<file path="config.mk">
export PLATFORM = asap7
export DESIGN_NAME = fifo_word32
export DESIGN_NICKNAME = d
export VERILOG_FILES = /design/src/rtl/fifo_word32_pkg.sv /design/src/rtl/fifo_mem_word32.sv /design/src/rtl/fifo_word32.sv
export SDC_FILE = /design/constraint.sdc
export NUM_CORES = 1
export LEC_CHECK = 0
export BUFFER_PORTS_ARGS = -buffer_cell BUFx3_ASAP7_75t_R
export CAP_MARGIN = 20
export CORE_ASPECT_RATIO = 0.8
export CORE_MARGIN = 2
export CORE_UTILIZATION = 50
export CORNER = TC
export CTS_BUF_LIST = BUFx4_ASAP7_75t_R BUFx8_ASAP7_75t_R BUFx16f_ASAP7_75t_R
export CTS_CLUSTER_SIZE = 14
export DETAILED_ROUTE_END_ITERATION = 10
export PLACE_DENSITY = 0.71
export SLEW_MARGIN = 20
export SYNTH_ARGS = -nofsm -noshare
export SYNTH_HDL_FRONTEND = slang
export SYNTH_SLANG_ARGS = --single-unit
</file>
<file path="constraint.sdc">
# times in ps, capacitances in fF
create_clock -name clk_f -period 265 [get_ports clk_f]
set_input_delay 13.25 -clock clk_f [delete_from_list [all_inputs] [get_ports clk_f]]
set_output_delay 13.25 -clock clk_f [all_outputs]
set_load 1 [all_outputs]
</file>
<file path="src/rtl/fifo_word32_pkg.sv">
// Shared word-path defaults for the byte-to-word mux and the word FIFO behind it.
package fifo_word32_pkg;

  localparam int WORD_W        = 32;
  localparam int FIFO_DEPTH    = 4;
  localparam int FIFO_AF_LEVEL = 3;
  localparam int FIFO_AE_LEVEL = 1;

  typedef struct packed {
    logic full;
    logic empty;
    logic almost_full;
    logic almost_empty;
  } fifo_flags_t;

endpackage

</file>
<file path="src/rtl/fifo_mem_word32.sv">
// FIFO storage: one write port, one registered read port; array itself is not reset.
module fifo_mem_word32 #(
  parameter int WIDTH = 32,
  parameter int DEPTH = 4,
  parameter int AW    = $clog2(DEPTH)
) (
  input  logic             clk_i,
  input  logic             rst_ni,
  input  logic             we_i,
  input  logic [AW-1:0]    waddr_i,
  input  logic [WIDTH-1:0] wdata_i,
  input  logic             re_i,
  input  logic [AW-1:0]    raddr_i,
  output logic [WIDTH-1:0] rdata_o
);

  logic [WIDTH-1:0] mem_q [DEPTH];
  logic [WIDTH-1:0] rdata_q;

  always_ff @(posedge clk_i) begin
    if (we_i) mem_q[waddr_i] <= wdata_i;
  end

  // Read-before-write on a shared address: a pop from a full FIFO sees the old word.
  always_ff @(posedge clk_i or negedge rst_ni) begin
    if (!rst_ni)   rdata_q <= '0;
    else if (re_i) rdata_q <= mem_q[raddr_i];
  end

  assign rdata_o = rdata_q;

endmodule

</file>
<file path="src/rtl/fifo_word32.sv">
// Word FIFO behind the 8-to-32 mux: pointers, occupancy, flags and sticky overflow.
module fifo_word32
  import fifo_word32_pkg::*;
#(
  parameter int WIDTH    = WORD_W,
  parameter int DEPTH    = FIFO_DEPTH,
  parameter int AF_LEVEL = FIFO_AF_LEVEL,
  parameter int AE_LEVEL = FIFO_AE_LEVEL
) (
  input  logic                       clk_f,
  input  logic                       reset_L,
  input  logic [WIDTH-1:0]           data_in,
  input  logic                       valid_in,
  input  logic                       pop,
  output logic [WIDTH-1:0]           data_out,
  output logic                       valid_out,
  output logic                       full,
  output logic                       empty,
  output logic                       almost_full,
  output logic                       almost_empty,
  output logic [$clog2(DEPTH):0]     count,
  output logic                       overflow_err
);

  localparam int AW = $clog2(DEPTH);
  localparam int CW = AW + 1;
  localparam logic [CW-1:0] DEPTH_C = CW'(DEPTH);
  localparam logic [CW-1:0] AF_C    = CW'(AF_LEVEL);
  localparam logic [CW-1:0] AE_C    = CW'(AE_LEVEL);

  logic [AW-1:0] wr_ptr_q, wr_ptr_d;
  logic [AW-1:0] rd_ptr_q, rd_ptr_d;
  logic [CW-1:0] count_q, count_d;
  logic          valid_q;
  logic          ovf_q, ovf_d;
  logic          push_acc, pop_acc;
  fifo_flags_t   flags;

  // Flags come only from the registered count, never from this cycle's inputs.
  always_comb begin
    flags.full         = (count_q == DEPTH_C);
    flags.empty        = (count_q == '0);
    flags.almost_full  = (count_q >= AF_C);
    flags.almost_empty = (count_q <= AE_C);
  end

  assign pop_acc  = pop && !flags.empty;
  assign push_acc = valid_in && (!flags.full || pop_acc);

  always_comb begin
    wr_ptr_d = wr_ptr_q;
    rd_ptr_d = rd_ptr_q;
    count_d  = count_q;
    ovf_d    = ovf_q;
    if (push_acc) wr_ptr_d = wr_ptr_q + AW'(1);
    if (pop_acc)  rd_ptr_d = rd_ptr_q + AW'(1);
    case ({push_acc, pop_acc})
      2'b10:   count_d = count_q + CW'(1);
      2'b01:   count_d = count_q - CW'(1);
      default: count_d = count_q;
    endcase
    if (valid_in && !push_acc) ovf_d = 1'b1;
  end

  always_ff @(posedge clk_f or negedge reset_L) begin
    if (!reset_L) begin
      wr_ptr_q <= '0;
      rd_ptr_q <= '0;
      count_q  <= '0;
      valid_q  <= 1'b0;
      ovf_q    <= 1'b0;
    end else begin
      wr_ptr_q <= wr_ptr_d;
      rd_ptr_q <= rd_ptr_d;
      count_q  <= count_d;
      valid_q  <= pop_acc;
      ovf_q    <= ovf_d;
    end
  end

  fifo_mem_word32 #(
    .WIDTH (WIDTH),
    .DEPTH (DEPTH),
    .AW    (AW)
  ) u_mem (
    .clk_i   (clk_f),
    .rst_ni  (reset_L),
    .we_i    (push_acc),
    .waddr_i (wr_ptr_q),
    .wdata_i (data_in),
    .re_i    (pop_acc),
    .raddr_i (rd_ptr_q),
    .rdata_o (data_out)
  );

  assign valid_out    = valid_q;
  assign overflow_err = ovf_q;
  assign count        = count_q;
  assign full         = flags.full;
  assign empty        = flags.empty;
  assign almost_full  = flags.almost_full;
  assign almost_empty = flags.almost_empty;

endmodule

</file>
# After elaboration in Yosys (flattened, before gate mapping)

Memories as Yosys holds them, arrays and structs flattened. A register that Yosys moved wholly into a read port is not among the register bits.
Index checks and enable logic that the tools add are counted.

Register bits: 9
Latch bits: 0
Bits in writable memories: 128
Bits in read-only memories: 0
Input bits: 36
Output and inout bits: 41
Word-level logic and storage cells: 28
Memories: 1

Memory list:

| name        | depth | bits a word | read ports | clocked after Yosys merged registers in | write ports | line                  | RTL |
|---|---|---|---|---|---|---|---|
| u_mem.mem_q | 4     | 32          | 1          | 1                                       | 1           | fifo_mem_word32.sv:17 | `logic [WIDTH-1:0] mem_q [DEPTH];` |

Add/subtract/negate cells: 4
Multiply operators: 0
Divide/modulo/power cells: 0
$lt $le $gt $ge: 2
Equal/unequal tests: 3
Shifts and indexed selects: 0
Multiplexer cells: 3
Bitwise logic cells: 0
Reductions and logical operators: 10

Operators by type and width:

| kind                  | count |
|---|---|
| $pmux W3 S2           | 1 |
| $add A2 B1 Y2 const B | 2 |
| $logic_not A1 Y1      | 4 |
| $add A3 B1 Y3 const B | 1 |
| $eq A3 B3 Y1 const B  | 1 |
| $ge A3 B2 Y1 const B  | 1 |
| $le A3 B1 Y1 const B  | 1 |
| $logic_and A1 B1 Y1   | 3 |
| $logic_not A3 Y1      | 1 |
| $sub A3 B1 Y3 const B | 1 |
| $eq A2 B1 Y1 const B  | 1 |
| $eq A2 B2 Y1 const B  | 1 |
| $mux W1               | 2 |
| $reduce_bool A2 Y1    | 1 |
| $logic_or A1 B1 Y1    | 1 |

# Longest topological paths before layout

Gate-level depths: netlist of the first run.

Depth after elaboration: 7
Mapped depth: 8
Gate-level depth less buffers: 4

# Cells and area by module

Synthesis of the first run repeated with hierarchy kept, for this count alone.

Cells, all modules: 837
Area total of the unflattened synthesis: 112.630 sq um

Modules (own cells, without submodules):

| module          | times used | cells each | area each (sq um) | seq. area each (sq um) |
|---|---|---|---|---|
| fifo_mem_word32 | 1          | 784        | 104.845           | 49.455 |
| fifo_word32     | 1          | 53         | 7.786             | 3.412 |

# Worst setup path before layout of the first run

Ideal clock, no wire load.

Path type: reg2reg
From: register count_q[1] (netlist: count[1])
To: memory u_mem.mem_q[1][10]
Library setup time: 17.2 ps
Data arrival time: 227.6 ps
Setup slack: 20.2 ps
Cell stages (with the launch flop): 9
Path buffers: 4
Clock period less this slack: 244.8 ps
Path through: DFFASRHQNx1 BUFx4f INVx4 OR4x1 BUFx6f BUFx12f BUFx12f AOI21x1 AO21x2

Longest elaborated chain between the ends: 7
Elaborated cells on any way between the ends: 9
Those cells by class: eq/ne: 1; mux: 2; reduce/logical: 6

RTL lines:

| element                         | line                  | RTL |
|---|---|---|
| start: declaration              | fifo_word32.sv:33     | `logic [CW-1:0] count_q, count_d;` |
| start signal: assignment        | fifo_word32.sv:75     | `count_q <= count_d;` |
| $logic_not A3 Y1                | fifo_word32.sv:42     | `flags.empty = (count_q == '0);` |
| $logic_not A1 Y1                | fifo_word32.sv:47     | `assign pop_acc = pop && !flags.empty;` |
| $logic_and A1 B1 Y1             | fifo_word32.sv:47     |  |
| $logic_or A1 B1 Y1 *            | fifo_word32.sv:48     | `assign push_acc = valid_in && (!flags.full \|\| pop_acc);` |
| $logic_and A1 B1 Y1 *           | fifo_word32.sv:48     |  |
| $mux W1 *                       | fifo_mem_word32.sv:21 | `if (we_i) mem_q[waddr_i] <= wdata_i;` |
| $mux W1 (implied by the code) * | fifo_mem_word32.sv:21 |  |
| end: declaration                | fifo_mem_word32.sv:17 |  |

Every way passes the cells marked *; elsewhere a longest branch is shown, timed or not.

# Worst setup path after layout of the first run

From: register count_q[1] (netlist: count[1])
To: output port full

Longest elaborated chain between the ends: 1

RTL lines:

| element          | line              | RTL |
|---|---|---|
| $eq A3 B3 Y1     | fifo_word32.sv:41 | `flags.full = (count_q == DEPTH_C);` |
| end: declaration | fifo_word32.sv:17 | `output logic full,` |

No other way between the ends.

==> metrics.txt, run 1 <==
post-DP HPWL 1555 um; clock root buffer BUFx4; critical path type register to primary output; Antenna diodes 0; Initial Util 0.5134; # fillers 1184; DRC viols 0; R2R setup slack 4 ps; WL M3 1136 um; post-DR wirelength/cell 1.965 um; share of layout cells above drive strength 1 0.4377; vias in the first global route 7808; Top cell by count, worst path BUFx3; Total GRT Usage 0.08310; pin count of the biggest net entering global routing 46; Fmax 3.549 GHz; final hold vios 3; Worst Path Buf+Inv 2; Slew headroom 0.3827; Max Slew Vio Count 0; Core Region 222.9 um^2; first-pass GRT wire length 3952 um; synth warn 1; RSZ-0062 raised after global routing true; clock-pin transition on the worst setup and hold timing paths 16 ps; I/O Buffers 76; Area Overhead vs Synth 26.59%; Seq/Total Area, Yosys 0.4620; Max FO, Critical Path 5; Final Setup Violations 4; Critical Path, Cell by Cell BUFx3 > AND3x1 > BUFx3; nets 1186; Critical Path AT 269 ps; DR pass1 iterations 4; Critical Path Max Stage Delay 80 ps; Yosys top cell by area DFFHQNx1; #FFs+latches synth 169; failing checks negative hold slack, negative setup slack; post-route setup slack -16.77 ps; RePlAce Congestion 0.5344; global route overflow 0; Worst R2R Start count[1]; M2 WL 999 um; Pwr Density 29690 nW/um^2; max capacitance violation total 0; post-synth cell types 31; die width 20.91 um; I/O pins 77; via count 8691; number of nets with antenna violations after routing 0; final hold slack -1.316 ps; post-route cell area 144.9 um^2; Longest Clk Path Bufs 2; status finished, violations left; r2r endpoint u_mem.mem_q[1][12]; Syn Area/Cell 0.1317 um^2; P_leak 121.7 nW; Die Span Y 17.53 um; IR drop worst, VDD 0.008464 V; Gate Count Post-Synth 869; Num CTS Buffers 17; CP delay by family, top flip-flops; Die Area 366.6 um^2; Critical Path Sink Type primary output; area share of the largest cell type after synthesis 0.3262; Clk Latency, worst-skew pair 107 ps; Rows 49; Fin Clk Skew 6.196 ps; most frequent cells in the layout BUFx2 (171), INVx1 (137), DFFHQNx1 (128), BUFx3 (102), OR3x1 (67); final core utilization 0.6499; DP Area 123.6 um^2; CTS tree done; CTS H-Tree Depth 4; Hold Crit Class input port to asynchronous set/reset pin; Tcrit/Tclk final 1.063; most common cell after layout, fill and taps aside BUFx2; Slew @ Worst Pin 197.5 ps; Via density 6.892; DRT iter0 DRCs 201; Worst Setup Start Kind register; Worst Reg-to-Reg Cells 5; Post-Route WL 2478 um; post-layout minimum cycle time 281.8 ps; Synth area leaders DFFHQNx1 (33%), DFFASRHQNx1 (14%), OA211x2 (6.6%); Num Clock Sinks 169; Post-Syn Area 114.4 um^2; Critical Path RT 252 ps; detailed-routed wire length on M4 287 um; Crit-path slowest cell DFFASRHQNx1
## power breakdown
| group | internal (mW) | leakage (nW) | switching (mW) |
|---|---|---|---|
| clock | 0.482 | 10.4 | 0.354 |
| combinational | 1.02 | 74.4 | 0.796 |
| sequential | 1.43 | 36.9 | 0.225 |
## per-stage QoR
stage | std cells | power [mW] | setup WS (ps) | hold slack, ps | TNS, ps
2_1_floorplan | 909 | 3.097 | 20.20 | -7.913 | 0
3_3_place_gp | 1054 | 3.401 | 15.12 | 36.30 | 0
5_1_grt | 1261 | 4.450 | -26.01 | 1.364 | -89.66
3_5_place_dp | 1054 | 3.420 | 12.24 | 36.67 | 0
6_report | 1261 | 4.301 | -16.77 | -1.316 | -48.80
4_1_cts | 1258 | 4.296 | -20.28 | 0.1953 | -63.36
## routing by layer
metal	global-route usage	part of all wire
M5	0.01850	0.022
M7	0	0
M6	0	0
M3	0.1567	0.46
M2	0.2043	0.40
M4	0.02655	0.12
## repair_timing
action,CTS,global route
pin swaps,1,2
hold buffers,170,1
gates resized for setup,7,10
endpoints found under the hold margin,188,1
setup endpoints to repair,4,56
setup buffers,2,2
## state kept, by name (all words and copies together), names as in the netlist
register	flops
u_mem.mem_q	128
u_mem.rdata_o	32
count	3
rd_ptr_q	2
wr_ptr_q	2
overflow_err	1
valid_out	1
## worst min-delay path: cells and delay by family
family   cells  cell delay, ps
buf+inv      5             135
## synth_stat cells, drive strengths merged
master	number
AOI21	64
NOR2	2
NAND3	1
AO221	1
TIEHI	1
AND4	1
OA211	65
OR3	67
AND2	3
XOR2	2
INV	142
AND3	38
XNOR2	3
NAND2	67
AO21	101
DFFHQN	128
DFFASRHQN	41
OR4	3
BUF	70
OA21	66
OAI21	3
## layout make-up
type | instances | area (um^2) | share of cell area
sequential | 169 | 52.87 | 0.3649
tap | 98 | 2.858 | 0.01973
inverter | 142 | 6.342 | 0.04378
multi-input combinational | 487 | 48.92 | 0.3377
timing repair buffer | 292 | 24.36 | 0.1682
clock buffer | 18 | 5.555 | 0.03835
clock inverter | 14 | 2.172 | 0.01500
tie | 41 | 1.793 | 0.01238
## logic make-up (layout without fill, tap and decap cells)
group           Yosys count  after routing  share of synthesized area
simple gates            182            182                     0.1418
other cells               1             41                  0.0003822
buf+inv                 212            466                     0.1117
flops                   169            169                     0.4620
xor+xnor                  5              5                   0.007135
compound gates          300            300                     0.2770
## how the worst max path moves through the flow
stage          slack (ps)            endpoint  startpoint  cells after the start
2_1_floorplan          20  u_mem.mem_q[1][10]    count[1]                      8
3_3_place_gp           15   u_mem.mem_q[1][5]    count[1]                      6
3_5_place_dp           12   u_mem.mem_q[1][5]    count[1]                      6
4_1_cts               -20                full    count[1]                      3
5_1_grt               -26               empty    count[2]                      4
6_report              -17                full    count[1]                      3
(Power assumes the default switching activity.)
==> run 2, diff against run 1 <==
- PLACE_DENSITY: 0.71 -> unset
- PLACE_DENSITY_LB_ADDON: unset -> 0.1
==> run 2 against run 1 <==
Net effect:
- the flow finishes with violations (negative setup slack)
- clock skew grew 1.1 ps
- non-clock buffer count up 11
- global-route usage increased by 0.47 points
- worst hold slack gained 2.5 ps
- via count increased by 4.6%
- combinational power grew 3%
- first-iteration DRC count grew 8.5%
- largest cell class unchanged
- highest routed layer unchanged
==> metrics.txt, run 2 (synthesis results as in run 1) <==
Critical Path RT 356 ps (was 252 ps); Critical Path AT 378 ps (was 269 ps); post-route setup slack -22.03 ps (was -16.77 ps); Post-Route WL 2862 um (was 2478 um); global route overflow 0 (unchanged); most common cell after layout, fill and taps aside BUFx2 (unchanged); CP delay by family, top buffers and inverters (was flip-flops); IR drop worst, VDD 0.01046 V (was 0.008464 V); Critical Path, Cell by Cell INVx4 > OR4x1 > BUFx6f > BUFx6f > NAND2x2 > BUFx6f > BUFx6f > AO21x1 (was BUFx3 > AND3x1 > BUFx3); Max FO, Critical Path 8 (was 5); Antenna diodes 0 (unchanged); final hold slack 1.180 ps (was -1.316 ps); I/O Buffers 76 (unchanged); post-layout minimum cycle time 287.0 ps (was 281.8 ps); Longest Clk Path Bufs 2 (unchanged); DR pass1 iterations 4 (unchanged); DP Worst Slack 10.69 ps (was 12.24 ps); Initial Util 0.5134 (unchanged); Tcrit/Tclk final 1.083 (was 1.063); Max Slew Vio Count 0 (unchanged); vias in the first global route 8126 (was 7808); Rows 49 (unchanged); Worst R2R Start count[1] (unchanged); end point of the critical path u_mem.mem_q[0][30] (was full); failing checks negative setup slack (was negative hold slack, negative setup slack); Die Span Y 17.53 um (unchanged); critical path type register to register (was register to primary output); status finished, violations left (unchanged); pin count of the biggest net entering global routing 100 (was 46); Top cell by count, worst path BUFx6f (was BUFx3); P_leak 136.6 nW (was 121.7 nW); Worst Setup Start Kind register (unchanged); setup_tns -669.5 ps (was -48.80 ps); CTS tree done (unchanged); clock-pin transition on the worst setup and hold timing paths 15 ps (was 16 ps); Biggest register u_mem.mem_q (unchanged); r2r endpoint u_mem.mem_q[0][30] (was u_mem.mem_q[1][12]); WL M3 1400 um (was 1136 um); Placed Instances 1046 (was 1054); R2R setup slack -22 ps (was 4 ps); post-DP HPWL 1569 um (was 1555 um); final hold vios 0 (was 3); Worst Path Buf+Inv 5 (was 2); M2 WL 1081 um (was 999 um); I/O pins 77 (unchanged); Fin Clk Skew 7.319 ps (was 6.196 ps); Slew @ Worst Pin 207.6 ps (was 197.5 ps); detailed-routed wire length on M4 322 um (was 287 um); Worst setup startpoint count[1] (unchanged); Slew headroom 0.3513 (was 0.3827); critical path depth 8 (was 3); first-pass GRT wire length 4149 um (was 3952 um); RePlAce Congestion 0.5355 (was 0.5344); RSZ-0062 raised after global routing true (unchanged); clock root buffer BUFx4 (unchanged); final core utilization 0.6692 (was 0.6499); Fmax 3.484 GHz (was 3.549 GHz); Area Overhead vs Synth 30.35% (was 26.59%); die width 20.91 um (unchanged); share of layout cells above drive strength 1 0.4444 (was 0.4377); max capacitance violation total 0 (unchanged); Num Clock Sinks 169 (unchanged); Total GRT Usage 0.08780 (was 0.08310); most frequent cells in the layout BUFx2 (167), INVx1 (139), DFFHQNx1 (128), BUFx3 (100), OR3x1 (67) (was BUFx2 (171), INVx1 (137), DFFHQNx1 (128), BUFx3 (102), OR3x1 (67)); Pwr Density 29400 nW/um^2 (was 29690 nW/um^2); DRC viols 0 (unchanged); Crit-path slowest cell DFFASRHQNx1 (unchanged); DRT iter0 DRCs 218 (was 201); Critical Path Max Stage Delay 79 ps (was 80 ps); Die Area 366.6 um^2 (unchanged); Final Setup Violations 55 (was 4); max reg flops 128 (unchanged); CTS H-Tree Depth 4 (unchanged); post-DR wirelength/cell 2.245 um (was 1.965 um); Num CTS Buffers 17 (unchanged); Core Region 222.9 um^2 (unchanged); number of nets with antenna violations after routing 0 (unchanged); Via density 7.130 (was 6.892); via count 9091 (was 8691); Critical Path Sink Type register (was primary output); Hold Crit Class input port to register (was input port to asynchronous set/reset pin); Post-Layout Cell Count 1275 (was 1261); Clk Latency, worst-skew pair 107 ps (about the same); Worst Reg-to-Reg Cells 8 (was 5); nets 1200 (was 1186)
-- run 2: tightest hold or removal path, cell delays in order --
cell and delay [ps]:
BUFx2 15, BUFx2 17, BUFx2 17, BUFx3 16
BUFx2 21, AO21x1 22
-- run 2: worst min path at each step --
stage | slack (ps) | cells after the start | end | from
6_report | 1 | 6 | u_mem.mem_q[2][12] | data_in[12]
3_3_place_gp | 38 | 1 | u_mem.rdata_o[24] | reset_L
5_1_grt | -1 | 6 | u_mem.mem_q[2][12] | data_in[12]
2_1_floorplan | -8 | 0 | count[0] | reset_L
3_5_place_dp | 39 | 1 | u_mem.rdata_o[24] | reset_L
4_1_cts | 0.08 | 6 | u_mem.mem_q[2][30] | data_in[30]
-- run 2: timing repair --
item / in CTS / in global routing
resized for setup: 4 / 47
endpoints found under the setup margin: 4 / 65
hold buffers: 166 / 1
setup buffers: 4 / 9
cloned: 0 / 17
pin swaps: 2 / 29
hold endpoints to repair: 191 / 1
-- run 2: report_power, final --
group	internal, mW	switching (mW)
Clock	0.526	0.333
Combinational	1.04	0.826
Sequential	1.43	0.231
-- run 2: metrics by stage --
step / total power, mW / area [um^2]
3_5_place_dp: 3.434 / 123.5
5_1_grt: 4.523 / 149.2
4_1_cts: 4.334 / 143.4
3_3_place_gp: 3.403 / 123.5
2_1_floorplan: 3.097 / 116.2
6_report: 4.385 / 149.2
-- run 2: final cells by class --
class,instances,area [um^2]
multi-input cells,490,49.44
clock inverters,8,0.9185
repair buffers,303,28.59
well taps,98,2.858
flip-flops and latches,169,52.87
inverters,142,6.313
fillers,1086,73.73
clock buffers,24,6.386
tie cells,41,1.793
-- run 2: per-layer routing --
| layer | vias to the layer above | track usage | share of wire |
|---|---|---|---|
| M2 | 4965 | 0.2074 | 0.38 |
| M7 | - | 0 | 0 |
| M3 | 623 | 0.1775 | 0.49 |
| M6 | 0 | 0 | 0 |
| M5 | 0 | 0.01728 | 0.020 |
| M4 | 66 | 0.02389 | 0.11 |
| M1 | 3437 | - | - |
==> run 3, diff against run 2 <==
- SYNTH_HIERARCHICAL: unset -> 1
- SYNTH_MINIMUM_KEEP_SIZE: unset -> 0
==> run 3 against run 2 <==
Net effect:
- the flow still finishes with violations (negative setup slack)
- clock power increased by 2.7%
- area after synthesis decreased by 1.6%
- worst hold slack improved by 0.87 ps
- combinational power increased by 15%
- sequential power about the same
- die area decreased by 1.2%
- critical path type unchanged
- highest routed layer is now M7
==> metrics.txt, run 3 <==
min-delay src data_in[1] (was data_in[12]); Biggest register u_mem/mem_q (was u_mem.mem_q); via count 8797 (was 9091); area of the multi-input gates 47.79 um^2 (was 49.44 um^2); Hold Crit Class input port to register (unchanged); Slew headroom 0.3489 (was 0.3513); Fmax 3.516 GHz (was 3.484 GHz); max capacitance violation total 0 (unchanged); post-DP HPWL 1645 um (was 1569 um); max reg flops 128 (unchanged); most frequent cells in the layout BUFx2 (167), INVx1 (138), OA21x2 (128), DFFHQNx1 (128), BUFx3 (101) (was BUFx2 (167), INVx1 (139), DFFHQNx1 (128), BUFx3 (100), OR3x1 (67)); Gate Count Post-Synth 837 (was 869); Post-synth ARST share 0.2426 (unchanged); clock root buffer BUFx4 (unchanged); Core Region 220.8 um^2 (was 222.9 um^2); r2r endpoint u_mem/mem_q[3][22] (was u_mem.mem_q[0][30]); Gate power share 0.460 (was 0.426); Num CTS Buffers 17 (unchanged); DRC viols 0 (unchanged); Synth area leaders DFFHQNx1 (33%), DFFASRHQNx1 (14%), OA21x2 (12%) (was DFFHQNx1 (33%), DFFASRHQNx1 (14%), OA211x2 (6.6%)); Initial Util 0.5102 (was 0.5134); Via density 7.089 (was 7.130); final hold vios 0 (unchanged); Max FO, Critical Path 8 (unchanged); area share of the largest cell type after synthesis 0.3314 (was 0.3262); Worst R2R Start count[1] (unchanged); Tcrit/Tclk final 1.073 (was 1.083); nets 1166 (was 1200); post-synth cell types 34 (was 31); Worst Reg-to-Reg Cells 8 (unchanged); GR Layer Usage M3 0.1761 (was 0.1775); Longest Clk Path Bufs 2 (unchanged); Critical Path Sink Type register (unchanged); I/O pins 77 (unchanged); Yosys top cell by area DFFHQNx1 (unchanged); final hold slack 2.049 ps (was 1.180 ps); Max Slew Vio Count 0 (unchanged); pin count of the biggest net entering global routing 46 (was 100); failing checks negative setup slack (unchanged); Slew @ Worst Pin 208.3 ps (was 207.6 ps); Post-Route WL 2705 um (was 2862 um); count leader, synth INVx1 (unchanged); Fin Clk Skew 8.282 ps (was 7.319 ps); Rows 49 (unchanged); Worst Setup Start Kind register (unchanged); die width 20.78 um (was 20.91 um); sequential share of power 0.352 (was 0.378); global route overflow 0 (unchanged); Int Pwr 3.145 mW (was 2.995 mW); RePlAce Congestion 0.5557 (was 0.5355); IR drop worst, VDD 0.01450 V (was 0.01046 V); Switching Share 0.3283 (was 0.3170); #FFs+latches synth 169 (unchanged); Seq/Total Area, Yosys 0.4694 (was 0.4620); DRT iter0 DRCs 267 (was 218); I/O Buffers 76 (unchanged); DR pass1 iterations 4 (unchanged); Pwr Density 31980 nW/um^2 (was 29400 nW/um^2); first-pass GRT wire length 4075 um (was 4149 um); vias in the first global route 8126 (unchanged); Critical Path AT 385 ps (was 378 ps); RSZ-0062 raised after global routing true (unchanged); CTS tree done (unchanged); Critical Path RT 365 ps (was 356 ps); M2 GRT Util 0.1997 (was 0.2074); Synth top cells by count INVx1 (140), DFFHQNx1 (128), OA21x2 (128) (was INVx1 (139), DFFHQNx1 (128), OR3x1 (67)); status finished, violations left (unchanged); GRT M4 Usage 0.02609 (was 0.02389); Syn Area/Cell 0.1346 um^2 (was 0.1317 um^2); Die Area 362.1 um^2 (was 366.6 um^2); Clk Latency, worst-skew pair 108 ps (was 107 ps); most common cell after layout, fill and taps aside BUFx2 (unchanged); final core utilization 0.6633 (was 0.6692); worst hold stages 6 (unchanged); Antenna diodes 0 (unchanged); Num Clock Sinks 169 (unchanged); R2R setup slack -19 ps (was -22 ps); top_reg_cell synth DFFHQNx1 (unchanged); Final Setup Violations 160 (was 55); post-route setup slack -19.42 ps (was -22.03 ps); clock share of power 0.188 (was 0.196); Total GRT Usage 0.08693 (was 0.08780); switching power total 1.537 mW (was 1.390 mW); Die Span Y 17.42 um (was 17.53 um); WHS Endpoint u_mem/mem_q[3][1] (was u_mem.mem_q[2][12]); DP Area 122.3 um^2 (was 123.5 um^2); Area Overhead vs Synth 30.01% (was 30.35%); post-route cell area 146.4 um^2 (was 149.2 um^2); critical path type register to register (unchanged); post-layout minimum cycle time 284.4 ps (was 287.0 ps); post-DR wirelength/cell 2.180 um (was 2.245 um); synth warn 33 (was 1); number of nets with antenna violations after routing 0 (unchanged); clock-pin transition on the worst setup and hold timing paths 15 ps (about the same); Post-Syn Area 112.6 um^2 (was 114.4 um^2); setup_tns -1929 ps (was -669.5 ps); CTS H-Tree Depth 4 (unchanged); P_leak 126.1 nW (was 136.6 nW); # fillers 1078 (was 1086); share of layout cells above drive strength 1 0.4873 (was 0.4444); Reg area 52.87 um^2 (unchanged); global route hottest layer M2 (unchanged)
[run 3: per-stage QoR]
step | total power, mW | setup slack, ps | instances
final | 4.682 | -19.42 | 1241
after floorplan | 3.322 | -22.36 | 876
after global routing | 4.821 | -26.10 | 1241
after global placement | 3.595 | 1.537 | 1022
after detailed placement | 3.626 | -3.728 | 1022
after CTS | 4.588 | -20.10 | 1221
[run 3: how the worst max path moves through the flow]
stage / start / endpoint / slack [ps] / cells past startpoint
5_1_grt: count[1] / u_mem/mem_q[3][20] / -26 / 8
4_1_cts: count[1] / empty / -20 / 4
6_report: count[1] / u_mem/mem_q[3][22] / -19 / 8
3_5_place_dp: count[1] / u_mem/rdata_o[7] / -4 / 6
2_1_floorplan: count[0] / u_mem/mem_q[3][13] / -22 / 9
3_3_place_gp: count[1] / u_mem/rdata_o[6] / 2 / 6
[run 3: kinds of logic after synthesis]
group | after synthesis | share of synthesized area
xor+xnor | 5 | 0.007767
compound gates | 231 | 0.2247
buf+inv | 214 | 0.1175
other cells | 2 | 0.0007767
flops | 169 | 0.4694
simple gates | 216 | 0.1798
[run 3: cell type report]
cell class | instances | area share
timing repair buffer | 306 | 0.1863
clock buffer | 22 | 0.04421
inverter | 143 | 0.04401
sequential | 169 | 0.3610
tap | 98 | 0.01952
multi-input combinational | 452 | 0.3264
tie | 41 | 0.01225
clock inverter | 10 | 0.006273
[run 3: metal layers]
metal | wire [um] | up-vias
M4 | 300 | 68
M7 | 4 | -
M5 | 61 | 2
M2 | 1048 | 4819
M3 | 1290 | 554
M1 | - | 3352
M6 | 0 | 2
[run 3: what timing repair did]
action                                 CTS  global route
cloned                                   2             7
setup buffers                            5             6
setup endpoints to repair               50           110
endpoints found under the hold margin  180             7
pin swaps                                0            12
resized for setup                       15            48
hold buffers                           160             7
[run 3: critical path: stages, from the launching register on]
cell and delay [ps]:
DFFASRHQNx1 62, BUFx3 25, NAND2x2 12, OR3x1 24
AND2x4 29, AND3x4 48, BUFx3 36, NOR2x2 11
AO21x2 26
[run 3: power groups by stage]
stage                     clock network [mW]  registers, mW  logic (mW)
after global routing                   0.914           1.66        2.24
after detailed placement                   0           1.66        1.97
after global placement                     0           1.65        1.94
after floorplan                            0           1.64        1.68
final                                  0.882           1.65        2.15
after CTS                              0.887           1.64        2.06
